### config.mk
export PLATFORM = asap7
export DESIGN_NAME = relay_framer_flat
export DESIGN_NICKNAME = d
export VERILOG_FILES = /design/src/rtl/relay_framer_if.sv /design/src/rtl/relay_framer.sv /design/src/flat_wrapper.sv
export SDC_FILE = /design/constraint.sdc
export NUM_CORES = 1
export LEC_CHECK = 0
export BUFFER_PORTS_ARGS = -buffer_cell BUFx4_ASAP7_75t_R
export CAP_MARGIN = 20
export CELL_PAD_IN_SITES_DETAIL_PLACEMENT = 0
export CELL_PAD_IN_SITES_GLOBAL_PLACEMENT = 2
export CORE_ASPECT_RATIO = 0.8
export CORE_MARGIN = 2.5
export CORE_UTILIZATION = 43
export CORNER = WC
export DETAILED_ROUTE_END_ITERATION = 6
export PLACE_DENSITY_LB_ADDON = 0.1
export SLEW_MARGIN = 30
export SYNTH_ARGS = -nofsm -noshare
export SYNTH_HDL_FRONTEND = slang
export SYNTH_SLANG_ARGS = --single-unit
### constraint.sdc
# times in ps, capacitances in fF
create_clock -name ck_1356meg -period 770 [get_ports ck_1356meg]
set_input_delay 77 -clock ck_1356meg [delete_from_list [all_inputs] [get_ports ck_1356meg]]
set_output_delay 77 -clock ck_1356meg [all_outputs]
set_load 1 [all_outputs]
### src/rtl/relay_framer_if.sv
// Signal bundle between the relay bit source, relay_framer and hi_iso14443a.
// The relay source drives mode/bit_in; the framer returns modulation and frame status.
interface relay_framer_if;
  logic [2:0] mode;
  logic       bit_in;
  logic [2:0] mod_type;
  logic       data_out;
  logic       bit_strobe;
  logic       frame_active;
  logic       frame_done;
  logic       frame_err;

  modport master (
    output mode, bit_in,
    input  mod_type, data_out, bit_strobe, frame_active, frame_done, frame_err
  );

  modport slave (
    input  mode, bit_in,
    output mod_type, data_out, bit_strobe, frame_active, frame_done, frame_err
  );
endinterface

### src/rtl/relay_framer.sv
// Relay-path frame detector: divided-rate sampling into a delay line, start/end-of-frame
// matching for fake-reader / fake-tag relay, and timeout abort of over-long frames.
//   state     | meaning
//   ST_IDLE   | waiting for a start-of-frame pattern (listen modulation)
//   ST_ACTIVE | inside a frame, counting samples (modulate)
module relay_framer #(
  parameter int unsigned DIV_W          = 4,
  parameter int unsigned BUF_W          = 24,
  parameter int unsigned TAP            = 7,
  parameter logic [7:0]  READER_START   = 8'hc0,
  parameter logic [15:0] READER_END_1   = 16'h0000,
  parameter logic [15:0] READER_END_2   = 16'hc000,
  parameter logic [7:0]  TAG_START      = 8'hf0,
  parameter logic [7:0]  TAG_END        = 8'h00,
  parameter int unsigned MAX_FRAME_BITS = 4096
) (
  input logic           ck_1356meg,
  input logic           nreset,
  relay_framer_if.slave bus
);

  localparam logic [2:0]       MODE_FAKE_READER = 3'd5;
  localparam logic [2:0]       MODE_FAKE_TAG    = 3'd6;
  localparam logic [DIV_W-1:0] STROBE_AT        = DIV_W'(2 ** (DIV_W - 1));
  localparam logic [15:0]      MAX_FB           = 16'(MAX_FRAME_BITS);

  typedef enum logic {ST_IDLE, ST_ACTIVE} state_t;

  state_t             r_state, w_state_nxt;
  logic [DIV_W-1:0]   r_div_cnt;
  logic               r_bit_strobe;
  logic [2:0]         r_mode_q;
  logic [BUF_W-1:0]   r_buf, w_buf_nxt;
  logic [2:0]         r_bit_cnt, w_bit_cnt_nxt;
  logic [15:0]        r_frame_bits, w_frame_bits_nxt;
  logic               r_done, w_done_nxt;
  logic               r_err, w_err_nxt;

  logic               w_strobe;
  logic               w_relay;
  logic               w_mode_chg;
  logic [BUF_W-1:0]   w_buf_shift;
  logic [2:0]         w_bit_cnt_inc;
  logic [15:0]        w_frame_bits_inc;
  logic [7:0]         w_start_byte;
  logic               w_start_hit;
  logic               w_end_hit;

  assign w_strobe         = (r_div_cnt == STROBE_AT);
  assign w_relay          = (bus.mode == MODE_FAKE_READER) || (bus.mode == MODE_FAKE_TAG);
  assign w_mode_chg       = (bus.mode != r_mode_q);
  assign w_buf_shift      = {r_buf[BUF_W-2:0], bus.bit_in};
  assign w_bit_cnt_inc    = r_bit_cnt + 3'd1;
  assign w_frame_bits_inc = (r_frame_bits == 16'hffff) ? r_frame_bits : r_frame_bits + 16'd1;
  assign w_start_byte     = (bus.mode == MODE_FAKE_READER) ? READER_START : TAG_START;
  assign w_start_hit      = (w_buf_shift[23:0] == {16'h0000, w_start_byte});
  assign w_end_hit        = (bus.mode == MODE_FAKE_READER) ?
                            ((w_buf_shift[23:8] == READER_END_1) || (w_buf_shift[23:8] == READER_END_2)) :
                            (w_buf_shift[15:8] == TAG_END);

  always_ff @(posedge ck_1356meg or negedge nreset) begin
    if (!nreset) begin
      r_div_cnt    <= '0;
      r_bit_strobe <= 1'b0;
      r_mode_q     <= 3'd0;
      r_state      <= ST_IDLE;
      r_buf        <= '0;
      r_bit_cnt    <= 3'd0;
      r_frame_bits <= 16'd0;
      r_done       <= 1'b0;
      r_err        <= 1'b0;
    end else begin
      r_div_cnt    <= r_div_cnt + DIV_W'(1);
      r_bit_strobe <= w_strobe;
      r_mode_q     <= bus.mode;
      r_state      <= w_state_nxt;
      r_buf        <= w_buf_nxt;
      r_bit_cnt    <= w_bit_cnt_nxt;
      r_frame_bits <= w_frame_bits_nxt;
      r_done       <= w_done_nxt;
      r_err        <= w_err_nxt;
    end
  end

  always_comb begin
    w_state_nxt      = r_state;
    w_buf_nxt        = r_buf;
    w_bit_cnt_nxt    = r_bit_cnt;
    w_frame_bits_nxt = r_frame_bits;
    w_done_nxt       = 1'b0;
    w_err_nxt        = 1'b0;
    // A mode change overrides any coincident strobe: restart silently.
    if (!w_relay || w_mode_chg) begin
      w_state_nxt      = ST_IDLE;
      w_buf_nxt        = '0;
      w_bit_cnt_nxt    = 3'd0;
      w_frame_bits_nxt = 16'd0;
    end else if (w_strobe) begin
      w_buf_nxt = w_buf_shift;
      case (r_state)
        ST_IDLE: begin
          if (w_start_hit) begin
            w_state_nxt      = ST_ACTIVE;
            w_bit_cnt_nxt    = 3'd0;
            w_frame_bits_nxt = 16'd0;
          end
        end
        ST_ACTIVE: begin
          w_bit_cnt_nxt    = w_bit_cnt_inc;
          w_frame_bits_nxt = w_frame_bits_inc;
          if ((w_bit_cnt_inc == 3'd0) && w_end_hit) begin
            w_state_nxt = ST_IDLE;
            w_done_nxt  = 1'b1;
          end else if (w_frame_bits_inc == MAX_FB) begin
            w_state_nxt = ST_IDLE;
            w_err_nxt   = 1'b1;
            w_buf_nxt   = '0;
          end
        end
        default: w_state_nxt = ST_IDLE;
      endcase
    end
  end

  always_comb begin
    bus.mod_type = bus.mode;
    if (bus.mode == MODE_FAKE_READER)
      bus.mod_type = (r_state == ST_ACTIVE) ? 3'd2 : 3'd1;
    else if (bus.mode == MODE_FAKE_TAG)
      bus.mod_type = (r_state == ST_ACTIVE) ? 3'd4 : 3'd3;
  end

  assign bus.data_out     = r_buf[TAP];
  assign bus.bit_strobe   = r_bit_strobe;
  assign bus.frame_active = (r_state == ST_ACTIVE);
  assign bus.frame_done   = r_done;
  assign bus.frame_err    = r_err;

endmodule
### src/flat_wrapper.sv
// flat-port wrapper written by rule: the top's interface ports become plain ports
module relay_framer_flat 
#(
  parameter int unsigned DIV_W          = 4,
  parameter int unsigned BUF_W          = 24,
  parameter int unsigned TAP            = 7,
  parameter logic [7:0]  READER_START   = 8'hc0,
  parameter logic [15:0] READER_END_1   = 16'h0000,
  parameter logic [15:0] READER_END_2   = 16'hc000,
  parameter logic [7:0]  TAG_START      = 8'hf0,
  parameter logic [7:0]  TAG_END        = 8'h00,
  parameter int unsigned MAX_FRAME_BITS = 4096
)
  (ck_1356meg, nreset, bus_mode, bus_bit_in, bus_mod_type, bus_data_out, bus_bit_strobe, bus_frame_active, bus_frame_done, bus_frame_err);
  relay_framer_if bus_i ();
  input logic ck_1356meg;
  input logic nreset;
  input wire logic [$bits(bus_i.mode)-1:0] bus_mode;
  input wire logic [$bits(bus_i.bit_in)-1:0] bus_bit_in;
  output wire logic [$bits(bus_i.mod_type)-1:0] bus_mod_type;
  output wire logic [$bits(bus_i.data_out)-1:0] bus_data_out;
  output wire logic [$bits(bus_i.bit_strobe)-1:0] bus_bit_strobe;
  output wire logic [$bits(bus_i.frame_active)-1:0] bus_frame_active;
  output wire logic [$bits(bus_i.frame_done)-1:0] bus_frame_done;
  output wire logic [$bits(bus_i.frame_err)-1:0] bus_frame_err;
  assign bus_i.mode = bus_mode;
  assign bus_i.bit_in = bus_bit_in;
  assign bus_mod_type = bus_i.mod_type;
  assign bus_data_out = bus_i.data_out;
  assign bus_bit_strobe = bus_i.bit_strobe;
  assign bus_frame_active = bus_i.frame_active;
  assign bus_frame_done = bus_i.frame_done;
  assign bus_frame_err = bus_i.frame_err;
  relay_framer #(.DIV_W(DIV_W), .BUF_W(BUF_W), .TAP(TAP), .READER_START(READER_START), .READER_END_1(READER_END_1), .READER_END_2(READER_END_2), .TAG_START(TAG_START), .TAG_END(TAG_END), .MAX_FRAME_BITS(MAX_FRAME_BITS)) u_core (.ck_1356meg(ck_1356meg), .nreset(nreset), .bus(bus_i));
endmodule
==> impl_metrics.yaml, run 1 <==
clock_network:
  cts.path.max_buffers: 2
  cts_tree: "built"
  clock_sink_count: 53
  cts-htree-levels: 2
  tritoncts.num_buffers: 5
  root_buffer: "BUFx4_ASAP7_75t_R"
  postCtsSetupRepairBufs: 0
  clk-insertion-delay-late_ps: 87
  clk_pin_slew_worst_paths_ps: 45
route:
  drt.antenna.violating_nets: 0
  post_drt_wl_per_cell_um: 1.97
  detail_route.drc_violations: 0
  drt_first_pass_iters: 4
  vias_per_cell: 6.96
  first_iter_violations: 113
  route.vias.total: 2964
  detail_route.wirelength_um: 840
global_routing:
  grt_util_all_layers: 0.0455
  gr-max-usage-layer: "M2"
  grt_max_degree: 54
  gr-usage-m3: 0.0726
  first_global_vias: 2659
  grt_pass1_wl_um: 1380
  grt_overflow_total: 0
  global_route.usage.m2: 0.129
  gr-usage-m4: 0.0133
sta:
  fmax_ghz: 1.52
  report.final.slew_viol_count: 0
  totalNegativeSetupSlack_ps: 0
  worstMarginPinSlew_ps: 196
  setup_violations: 0
  final.min_clock_period_ps: 660
  timing.final.hold_violations: 0
  timing.max_slew.rel_slack: 0.386
  period_share: 0.857
  hold_slack_ps: 21.5
  timing.clock.skew_ps: 7.97
  grt_setup_unrepaired: "no"
pwr:
  static-leakage-power_nw: 492
  power_per_cell_area_mw_per_mm2: 1590
  p_sw_frac: 0.324
  intPower_w: 0.0000522
  power.sequential.fraction: 0.463
  comb_power_share: 0.088
  ir_drop_mv: 0.665
  netsw_w: 0.0000253
  finalPower_w: 0.0000780
  clock_power_share: 0.449
logic_synthesis:
  yosysMostFrequentCell: "DFFASRHQNx1_ASAP7_75t_R"
  synth_seq_area_share: 0.446
  ys.warnings.count: 1
  synth_largest_area_cell: "DFFASRHQNx1_ASAP7_75t_R"
  ys_top_cells_by_area: "DFFASRHQNx1_ASAP7_75t_R, AO32x1_ASAP7_75t_R, INVx1_ASAP7_75t_R, BUFx3_ASAP7_75t_R, OR3x1_ASAP7_75t_R"
  yosysUniqueCellTypes: 33
  flop_and_latch_count_out_of_synthesis: 53
  post_synth_inst_count: 315
  syn-cell-area_um2: 45.0
  async_flop_share: 1.00
  netlist.area_leader.share: 0.446
  yosys_most_used_dff: "DFFASRHQNx1_ASAP7_75t_R"
  synth.top_cells.by_count: "DFFASRHQNx1_ASAP7_75t_R, INVx1_ASAP7_75t_R, AO32x1_ASAP7_75t_R"
  synthesis.area_per_instance_um2: 0.143
cells_and_area:
  area.growth.synth_to_final_pct: 8.71
  layout.nets: 365
  drive_gt1_frac: 0.206
  fillers: 554
  num_antenna_cells: 0
  post-route-util: 0.482
floorplan:
  effective_utilization_at_floorplan: 0.444
  design.die.area_um2: 233
  placeableCoreArea_um2: 102
  die_y_um: 14.2
  fp.dieW_um: 16.4
  io-pin-count: 14
  placementRows: 33
worst_setup_path:
  path_class: "flop to flop"
  worst_path_max_delay_cell: "DFFASRHQNx1_ASAP7_75t_R"
  startpoint_type: "flop"
  setup.worst_path.end_class: "flop"
  regToRegEndpoint: "u_core.r_buf[5]"
  worstPathBufferInverterCount: 1
  reg2reg_from: "u_core.r_frame_bits[2]"
  timing.critical_path.required_ps: 852
  worstPathMaxFanout: 12
  critical_path.cell_chain: "OR5x1, OR4x1, OR3x1, AO21x1, OR5x1, BUFx4f, AO32x1"
  cells_on_worst_reg2reg_path: 7
  most_frequent_cell_on_critical_path: "OR5x1_ASAP7_75t_R"
  rrSetupSlack_ps: 110
  critical_path.top_delay_family: "simple AND/OR/NAND/NOR gates"
  cp_peak_stage_delay_ps: 132
  worst-endpoint-arrival_ps: 742
placement:
  gp_routability_congestion: 0.562
  portBuffers: 13
  place_hpwl_um: 601
hold_path:
  hp-class: "input port to asynchronous set/reset pin"
outcome:
  run_status: "finished, final reports clean"
flow_run:
  max-cap-violations: 0
==> state kept, by name, indices dropped and copies added, names as in the netlist, 3 cells and up <==
register	count
u_core.r_mode_q	3
u_core.r_bit_cnt	3
u_core.r_div_cnt	4
u_core.r_frame_bits	16
u_core.r_buf	23
==> metrics by stage <==
stage | area (um2) | setup WS (ps) | cells
after floorplan | 47.3 | 143 | 367
after detailed placement | 47.7 | 98.3 | 413
after global placement | 47.3 | 105 | 410
after global routing | 49.0 | 90.7 | 426
final | 49.0 | 110 | 426
after CTS | 48.5 | 91.6 | 421
==> final cells by class <==
| class | instances | area (um2) | area share |
|---|---|---|---|
| repair buffers | 23 | 2.27 | 0.0465 |
| tie cells | 53 | 2.32 | 0.0473 |
| flip-flops and latches | 53 | 20.1 | 0.410 |
| clock buffers | 6 | 0.714 | 0.0146 |
| multi-input cells | 173 | 19.3 | 0.394 |
| clock inverters | 2 | 0.146 | 0.00298 |
| inverters | 50 | 2.19 | 0.0447 |
| well taps | 66 | 1.92 | 0.0393 |
==> worst max path at each step <==
stage	start	to	slack, ps	depth (start not counted)
after floorplan	u_core.r_frame_bits[3]	u_core.r_buf[21]	143	11
after global placement	u_core.r_frame_bits[2]	u_core.r_buf[6]	105	6
after detailed placement	u_core.r_frame_bits[2]	u_core.r_buf[18]	98	6
after CTS	u_core.r_frame_bits[2]	u_core.r_buf[18]	92	6
after global routing	u_core.r_frame_bits[2]	u_core.r_buf[5]	91	7
final	u_core.r_frame_bits[2]	u_core.r_buf[5]	110	7
==> power groups by stage <==
stage	registers [W]	clock network, W	logic, W
finish	0.0000361	0.0000350	0.00000686
detailed placement	0.0000374	0	0.00000668
global placement	0.0000373	0	0.00000667
CTS	0.0000361	0.0000359	0.00000669
global route	0.0000361	0.0000379	0.00000746
floorplan	0.0000373	0	0.00000413
==> placed cells by master, fill, tap and decap left out, drive strengths merged, types with 2 or more instances in the layout <==
| master | instances |
|---|---|
| AND2 | 9 |
| AND3 | 2 |
| AND4 | 4 |
| AND5 | 3 |
| AO21 | 11 |
| AO211 | 3 |
| AO22 | 4 |
| AO32 | 25 |
| AOI21 | 6 |
| BUF | 29 |
| DFFASRHQN | 53 |
| INV | 52 |
| NAND2 | 10 |
| NOR2 | 11 |
| NOR3 | 2 |
| OA21 | 6 |
| OA211 | 8 |
| OAI21 | 9 |
| OAI22 | 8 |
| OR2 | 8 |
| OR3 | 15 |
| OR4 | 11 |
| OR5 | 6 |
| TIEHI | 53 |
| XNOR2 | 2 |
| XOR2 | 5 |
==> routing by layer <==
metal	part of all wire	routed length, um	up-vias
M1	-	-	1129
M2	0.50	417	1706
M3	0.42	353	121
M4	0.071	60	8
M5	0.011	9	0
M6	0	0	0
M7	0	0	-
==> what timing repair did <==
item | 4_1_cts | 5_1_grt
resized for setup | 0 | 0
hold buffers | 0 | 3
endpoints found under the hold margin | 0 | 3
==> cell families after synthesis <==
group	count (synthesis)	share of synthesized area
AO/OA/AOI/OAI	84	0.229
XOR/XNOR	7	0.0249
buffers and inverters	88	0.124
flip-flops	53	0.446
other	1	0.000971
AND/OR/NAND/NOR	82	0.175
(Power assumes the default switching activity.)
==> run 2, diff against run 1 <==
--- a/config.mk
+++ b/config.mk
@@ -15,6 +15,7 @@
 export CORNER = WC
 export DETAILED_ROUTE_END_ITERATION = 6
 export PLACE_DENSITY_LB_ADDON = 0.1
+export RECOVER_POWER = 25
 export SLEW_MARGIN = 30
 export SYNTH_ARGS = -nofsm -noshare
 export SYNTH_HDL_FRONTEND = slang
==> constraint.sdc (replaced) <==
# times in ps, capacitances in fF
create_clock -name ck_1356meg -period 770 [get_ports ck_1356meg]
set_input_delay 77 -clock ck_1356meg [delete_from_list [all_inputs] [get_ports ck_1356meg]]
set_output_delay 77 -clock ck_1356meg [all_outputs]
set_load 5 [all_outputs]
==> run 2 against run 1 <==
The flow now finishes with violations (slew limit). Final area is essentially flat. Critical path depth unchanged. Global-route usage unchanged. Hold slack better by 9.9 ps. Sequential power about the same. Clock power barely moved. Largest power group unchanged. Non-clock buffer count is the same. Die area did not move. Total power rose by 0.43%. Setup slack is the same. Via count is the same. Final cell count unchanged.
==> impl_metrics.yaml, run 2 (synthesis gave the netlist of run 1 again) <==
placement:
  gp_routability_congestion: 0.562
  placement.setup.worst_slack_ps: 98.3
  place_hpwl_um: 601
  portBuffers: 13
cells_and_area:
  largest-register: "u_core.r_buf"
  most-common-layout-cells: "DFFASRHQNx1_ASAP7_75t_R, TIEHIx1_ASAP7_75t_R, INVx1_ASAP7_75t_R"
  largest_reg_flops: 23
  drive_gt1_frac: 0.206
  layout.nets: 365
  fillers: 555
  post-route-util: 0.482
  area.growth.synth_to_final_pct: 8.64
  num_antenna_cells: 0
  reg.largest.list: "u_core.r_buf: 23 flops, u_core.r_frame_bits: 16 flops, u_core.r_div_cnt: 4 flops"
flow_run:
  max-cap-violations: 0
global_routing:
  grt_pass1_wl_um: 1380
  grt_max_degree: 54
  first_global_vias: 2659
  grt_overflow_total: 0
  grt_util_all_layers: 0.0455
sta:
  timing.final.hold_violations: 0
  totalNegativeSetupSlack_ps: 0
  setup_slack_ps: 110
  grt_setup_unrepaired: "no"
  setup_violations: 0
  final.min_clock_period_ps: 660
  period_share: 0.857
  timing.max_slew.rel_slack: -0.130
  report.final.slew_viol_count: 54
  fmax_ghz: 1.52
  timing.clock.skew_ps: 7.97
  worstMarginPinSlew_ps: 362
worst_setup_path:
  timing.critical_path.required_ps: 852
  startpoint_type: "flop"
  critical_path.cell_chain: "OR5x1, OR4x1, OR3x1, AO21x1, OR5x1, BUFx4f, AO32x1"
  worst_path_max_delay_cell: "DFFASRHQNx1_ASAP7_75t_R"
  critical_path.top_delay_family: "simple AND/OR/NAND/NOR gates"
  cells_on_worst_reg2reg_path: 7
  reg2reg_from: "u_core.r_frame_bits[2]"
  regToRegEndpoint: "u_core.r_buf[5]"
  rrSetupSlack_ps: 110
  most_frequent_cell_on_critical_path: "OR5x1_ASAP7_75t_R"
  cp_peak_stage_delay_ps: 132
  setup.worst_path.end_class: "flop"
  path_class: "flop to flop"
  worst-endpoint-arrival_ps: 742
  worstPathMaxFanout: 12
  worstPathBufferInverterCount: 1
route:
  drt.antenna.violating_nets: 0
  route.vias.total: 2964
  drt_first_pass_iters: 4
  m2Wirelength_um: 417
  post_drt_wl_per_cell_um: 1.97
  route.m4.wl_um: 60
  detail_route.drc_violations: 0
  vias_per_cell: 6.96
  amount_of_wire_on_m3_after_detailed_routing_um: 353
  first_iter_violations: 113
  detail_route.wirelength_um: 840
clock_network:
  resized_cells_post_cts: 0
  clock_sink_count: 53
  cts_tree: "built"
  tritoncts.num_buffers: 5
  clk_pin_slew_worst_paths_ps: 44
  clk-insertion-delay-late_ps: 87
  cts-htree-levels: 2
  cts.path.max_buffers: 2
  root_buffer: "BUFx4_ASAP7_75t_R"
  postCtsSetupRepairBufs: 0
pwr:
  power_per_cell_area_mw_per_mm2: 1600
  ir_drop_mv: 0.666
  static-leakage-power_nw: 491
floorplan:
  design.die.area_um2: 233
  die_y_um: 14.2
  fp.dieW_um: 16.4
  io-pin-count: 14
  effective_utilization_at_floorplan: 0.444
  placeableCoreArea_um2: 102
  placementRows: 33
hold_path:
  min_path_cells: 2
  hp-class: "input port to flop"
  hold_start: "bus_mode[2]"
  holdPathEnd: "u_core.r_mode_q[2]"
outcome:
  run_status: "finished with violations"
  failed_checks: "slew limit"
-- run 2: cell count changes in the layout (fill, tap and decap cells not counted) --
cell,delta
BUFx4_ASAP7_75t_R,-1
BUFx2_ASAP7_75t_R,+1
-- run 2: power by group --
| part | internal (W) | switching, W |
|---|---|---|
| Combinational | 0.00000202 | 0.00000479 |
| Clock | 0.0000144 | 0.0000206 |
| Sequential | 0.0000358 | 0.000000259 |
-- run 2: layer usage --
layer,track usage,up-vias,share of wire
M7,0,-,0
M6,0,0,0
M5,0.00779,0,0.011
M4,0.0133,8,0.071
M3,0.0726,121,0.42
M2,0.129,1706,0.50
M1,-,1129,-
-- run 2: worst max path at each step --
stage	endpoint	depth (start not counted)	start
after floorplan	u_core.r_buf[21]	11	u_core.r_frame_bits[3]
after global placement	u_core.r_buf[6]	6	u_core.r_frame_bits[2]
after detailed placement	u_core.r_buf[18]	6	u_core.r_frame_bits[2]
after CTS	u_core.r_buf[18]	6	u_core.r_frame_bits[2]
after global routing	u_core.r_buf[5]	7	u_core.r_frame_bits[2]
final	u_core.r_buf[5]	7	u_core.r_frame_bits[2]
-- run 2: cell type report --
cell class              instances  area [um2]  share of cell area
well taps                      66        1.92              0.0393
repair buffers                 23        2.25              0.0459
inverters                      50        2.19              0.0447
clock inverters                 2       0.146             0.00298
tie cells                      53        2.32              0.0474
flip-flops and latches         53        20.1               0.411
multi-input cells             173        19.3               0.395
clock buffers                   6       0.714              0.0146
-- run 2: what timing repair did --
action / CTS / global route
endpoints found under the setup margin: 0 / 0
endpoints found under the hold margin: 0 / 3
hold buffers: 0 / 3
-- run 2: through the flow --
step                instances  hold WS [ps]  instance area (um2)  power (W)
floorplan                 367          48.8                 47.3  0.0000418
global placement          410          86.2                 47.3  0.0000444
detailed placement        413          87.9                 47.7  0.0000444
CTS                       421          1.29                 48.5  0.0000791
global route              426          26.5                 48.9  0.0000818
finish                    426          31.4                 48.9  0.0000783
==> run 3, diff against run 2 <==
--- a/config.mk
+++ b/config.mk
@@ -6,11 +6,10 @@
 export NUM_CORES = 1
 export LEC_CHECK = 0
 export BUFFER_PORTS_ARGS = -buffer_cell BUFx4_ASAP7_75t_R
-export CAP_MARGIN = 20
+export CAP_MARGIN = 40
 export CELL_PAD_IN_SITES_DETAIL_PLACEMENT = 0
 export CELL_PAD_IN_SITES_GLOBAL_PLACEMENT = 2
 export CORE_ASPECT_RATIO = 0.8
-export CORE_MARGIN = 2.5
 export CORE_UTILIZATION = 43
 export CORNER = WC
 export DETAILED_ROUTE_END_ITERATION = 6
==> run 3 against run 2 <==
The run still ends with slew limit unresolved. Critical path depth up 1. Final area down 0.89%. Clock power down 7.1%. Core utilization down 0.43 points. Register-to-register slack worse by 19 ps. Flip-flop and latch count unchanged. Sequential power about the same. Fmax down 2.8%. Critical path type unchanged. Largest cell class unchanged.
==> impl_metrics.yaml, run 3 (synthesis gave the netlist of run 1 again) <==
cells_and_area:
  largest-register: "u_core.r_buf"
  drive_gt1_frac: 0.199
  register_area_um2: 20.1
  post-route-cell-area_um2: 48.5
  multi_input_comb_area_um2: 19.3
  post-route-util: 0.478
  reg.largest.list: "u_core.r_buf: 23 flops, u_core.r_frame_bits: 16 flops, u_core.r_div_cnt: 4 flops"
  layout.nets: 362
  largest_reg_flops: 23
  fillers: 541
  num_antenna_cells: 0
  most-common-layout-cells: "DFFASRHQNx1_ASAP7_75t_R, TIEHIx1_ASAP7_75t_R, INVx1_ASAP7_75t_R"
  area.growth.synth_to_final_pct: 7.67
worst_setup_path:
  worstPathBufferInverterCount: 2
  reg2reg_from: "u_core.r_frame_bits[2]"
  worstPathMaxFanout: 11
  cells_on_worst_reg2reg_path: 8
  path_class: "flop to flop"
  regToRegEndpoint: "u_core.r_buf[18]"
  timing.critical_path.required_ps: 852
  critical_path.top_delay_family: "simple AND/OR/NAND/NOR gates"
  cp_peak_stage_delay_ps: 132
  setup.worst_path.end_class: "flop"
  critical_path.cell_chain: "OR5x1, OR4x1, OR3x1, AO21x1, OR5x1, BUFx4f, BUFx4f, AO32x1"
  startpoint_type: "flop"
  rrSetupSlack_ps: 92
  worst_path_max_delay_cell: "DFFASRHQNx1_ASAP7_75t_R"
  worst-endpoint-arrival_ps: 760
pwr:
  power_per_cell_area_mw_per_mm2: 1560
  comb_power_share: 0.094
  finalPower_w: 0.0000757
  static-leakage-power_nw: 479
  p_sw_frac: 0.351
  netsw_w: 0.0000266
  intPower_w: 0.0000487
  ir_drop_mv: 0.791
  power.sequential.fraction: 0.477
  clock_power_share: 0.429
sta:
  final.min_clock_period_ps: 678
  period_share: 0.881
  worstMarginPinSlew_ps: 365
  totalNegativeSetupSlack_ps: 0
  timing.clock.skew_ps: 7.35
  setup_violations: 0
  grt_setup_unrepaired: "no"
  report.final.slew_viol_count: 54
  timing.final.hold_violations: 0
  fmax_ghz: 1.47
  timing.max_slew.rel_slack: -0.140
clock_network:
  postCtsSetupRepairBufs: 0
  clk_pin_slew_worst_paths_ps: 46
  cts-htree-levels: 2
  cts_hold_repair.buffers: 0
  root_buffer: "BUFx4_ASAP7_75t_R"
  tritoncts.num_buffers: 5
  cts.path.max_buffers: 2
  clock_sink_count: 53
  clk-insertion-delay-late_ps: 87
  resized_cells_post_cts: 0
  cts_tree: "built"
global_routing:
  grt_max_degree: 54
  grt_util_all_layers: 0.0685
  first_global_vias: 2542
  grt_overflow_total: 0
  grt_pass1_wl_um: 1310
route:
  drt_first_pass_iters: 3
  route.vias.total: 2969
  vias_per_cell: 7.02
  first_iter_violations: 77
  post_drt_wl_per_cell_um: 1.91
  detail_route.wirelength_um: 810
  detail_route.drc_violations: 0
  drt.antenna.violating_nets: 0
hold_path:
  hold_start: "bus_mode[0]"
  min_path_cells: 1
  holdPathEnd: "u_core.r_mode_q[0]"
  hp-class: "input port to flop"
placement:
  place_hpwl_um: 563
  place_area_um2: 47.4
  portBuffers: 13
  gp_routability_congestion: 0.560
floorplan:
  placeableCoreArea_um2: 102
  die_y_um: 11.2
  io-pin-count: 14
  placementRows: 33
  design.die.area_um2: 150
  fp.dieW_um: 13.4
  effective_utilization_at_floorplan: 0.444
outcome:
  failed_checks: "slew limit"
  run_status: "finished with violations"
flow_run:
  max-cap-violations: 0
[run 3: cell type report]
cell class	count	share of cell area
Inverter	50	0.0451
Clock buffer	5	0.0105
Tap cell	66	0.0397
Clock inverter	3	0.00541
Multi-Input combinational cell	173	0.398
Timing Repair Buffer	20	0.0391
Tie cell	53	0.0478
Sequential cell	53	0.414
[run 3: worst register-to-register path: cells and delay by family (launching register included)]
family / cells / stage delay [ps]
flops: 1 / 132
buf+inv: 2 / 88
simple gates: 4 / 373
compound gates: 2 / 82
[run 3: power by group through the flow]
| stage | registers, W | clock network (W) | logic, W |
|---|---|---|---|
| after floorplan | 0.0000373 | 0 | 0.00000451 |
| after global placement | 0.0000373 | 0 | 0.00000702 |
| after detailed placement | 0.0000373 | 0 | 0.00000702 |
| after CTS | 0.0000361 | 0.0000336 | 0.00000702 |
| after global routing | 0.0000361 | 0.0000352 | 0.00000764 |
| final | 0.0000361 | 0.0000325 | 0.00000711 |
[run 3: how the worst max path moves through the flow]
stage / start / endpoint / slack [ps] / depth (start not counted)
floorplan: u_core.r_frame_bits[3] / u_core.r_buf[21] / 143 / 11
global placement: u_core.r_frame_bits[2] / u_core.r_buf[6] / 104 / 6
detailed placement: u_core.r_frame_bits[2] / u_core.r_buf[22] / 102 / 6
CTS: u_core.r_frame_bits[2] / u_core.r_buf[18] / 95 / 6
global route: u_core.r_frame_bits[2] / u_core.r_buf[17] / 75 / 8
finish: u_core.r_frame_bits[2] / u_core.r_buf[18] / 92 / 8
[run 3: routing by layer]
layer | wire, um | global-route usage | vias to the layer above
M1 | - | - | 1123
M2 | 391 | 0.195 | 1690
M3 | 346 | 0.113 | 148
M4 | 63 | 0.0179 | 8
M5 | 7 | 0.0116 | 0
M6 | 0 | 0 | 0
M7 | 0 | 0 | -
[run 3: through the flow]
stage	hold WS, ps	setup WS, ps	cells
2_1_floorplan	48.8	143	367
3_3_place_gp	86.4	104	411
3_5_place_dp	86.0	102	411
4_1_cts	0.970	95.3	419
5_1_grt	0.472	74.8	423
6_report	3.98	91.6	423
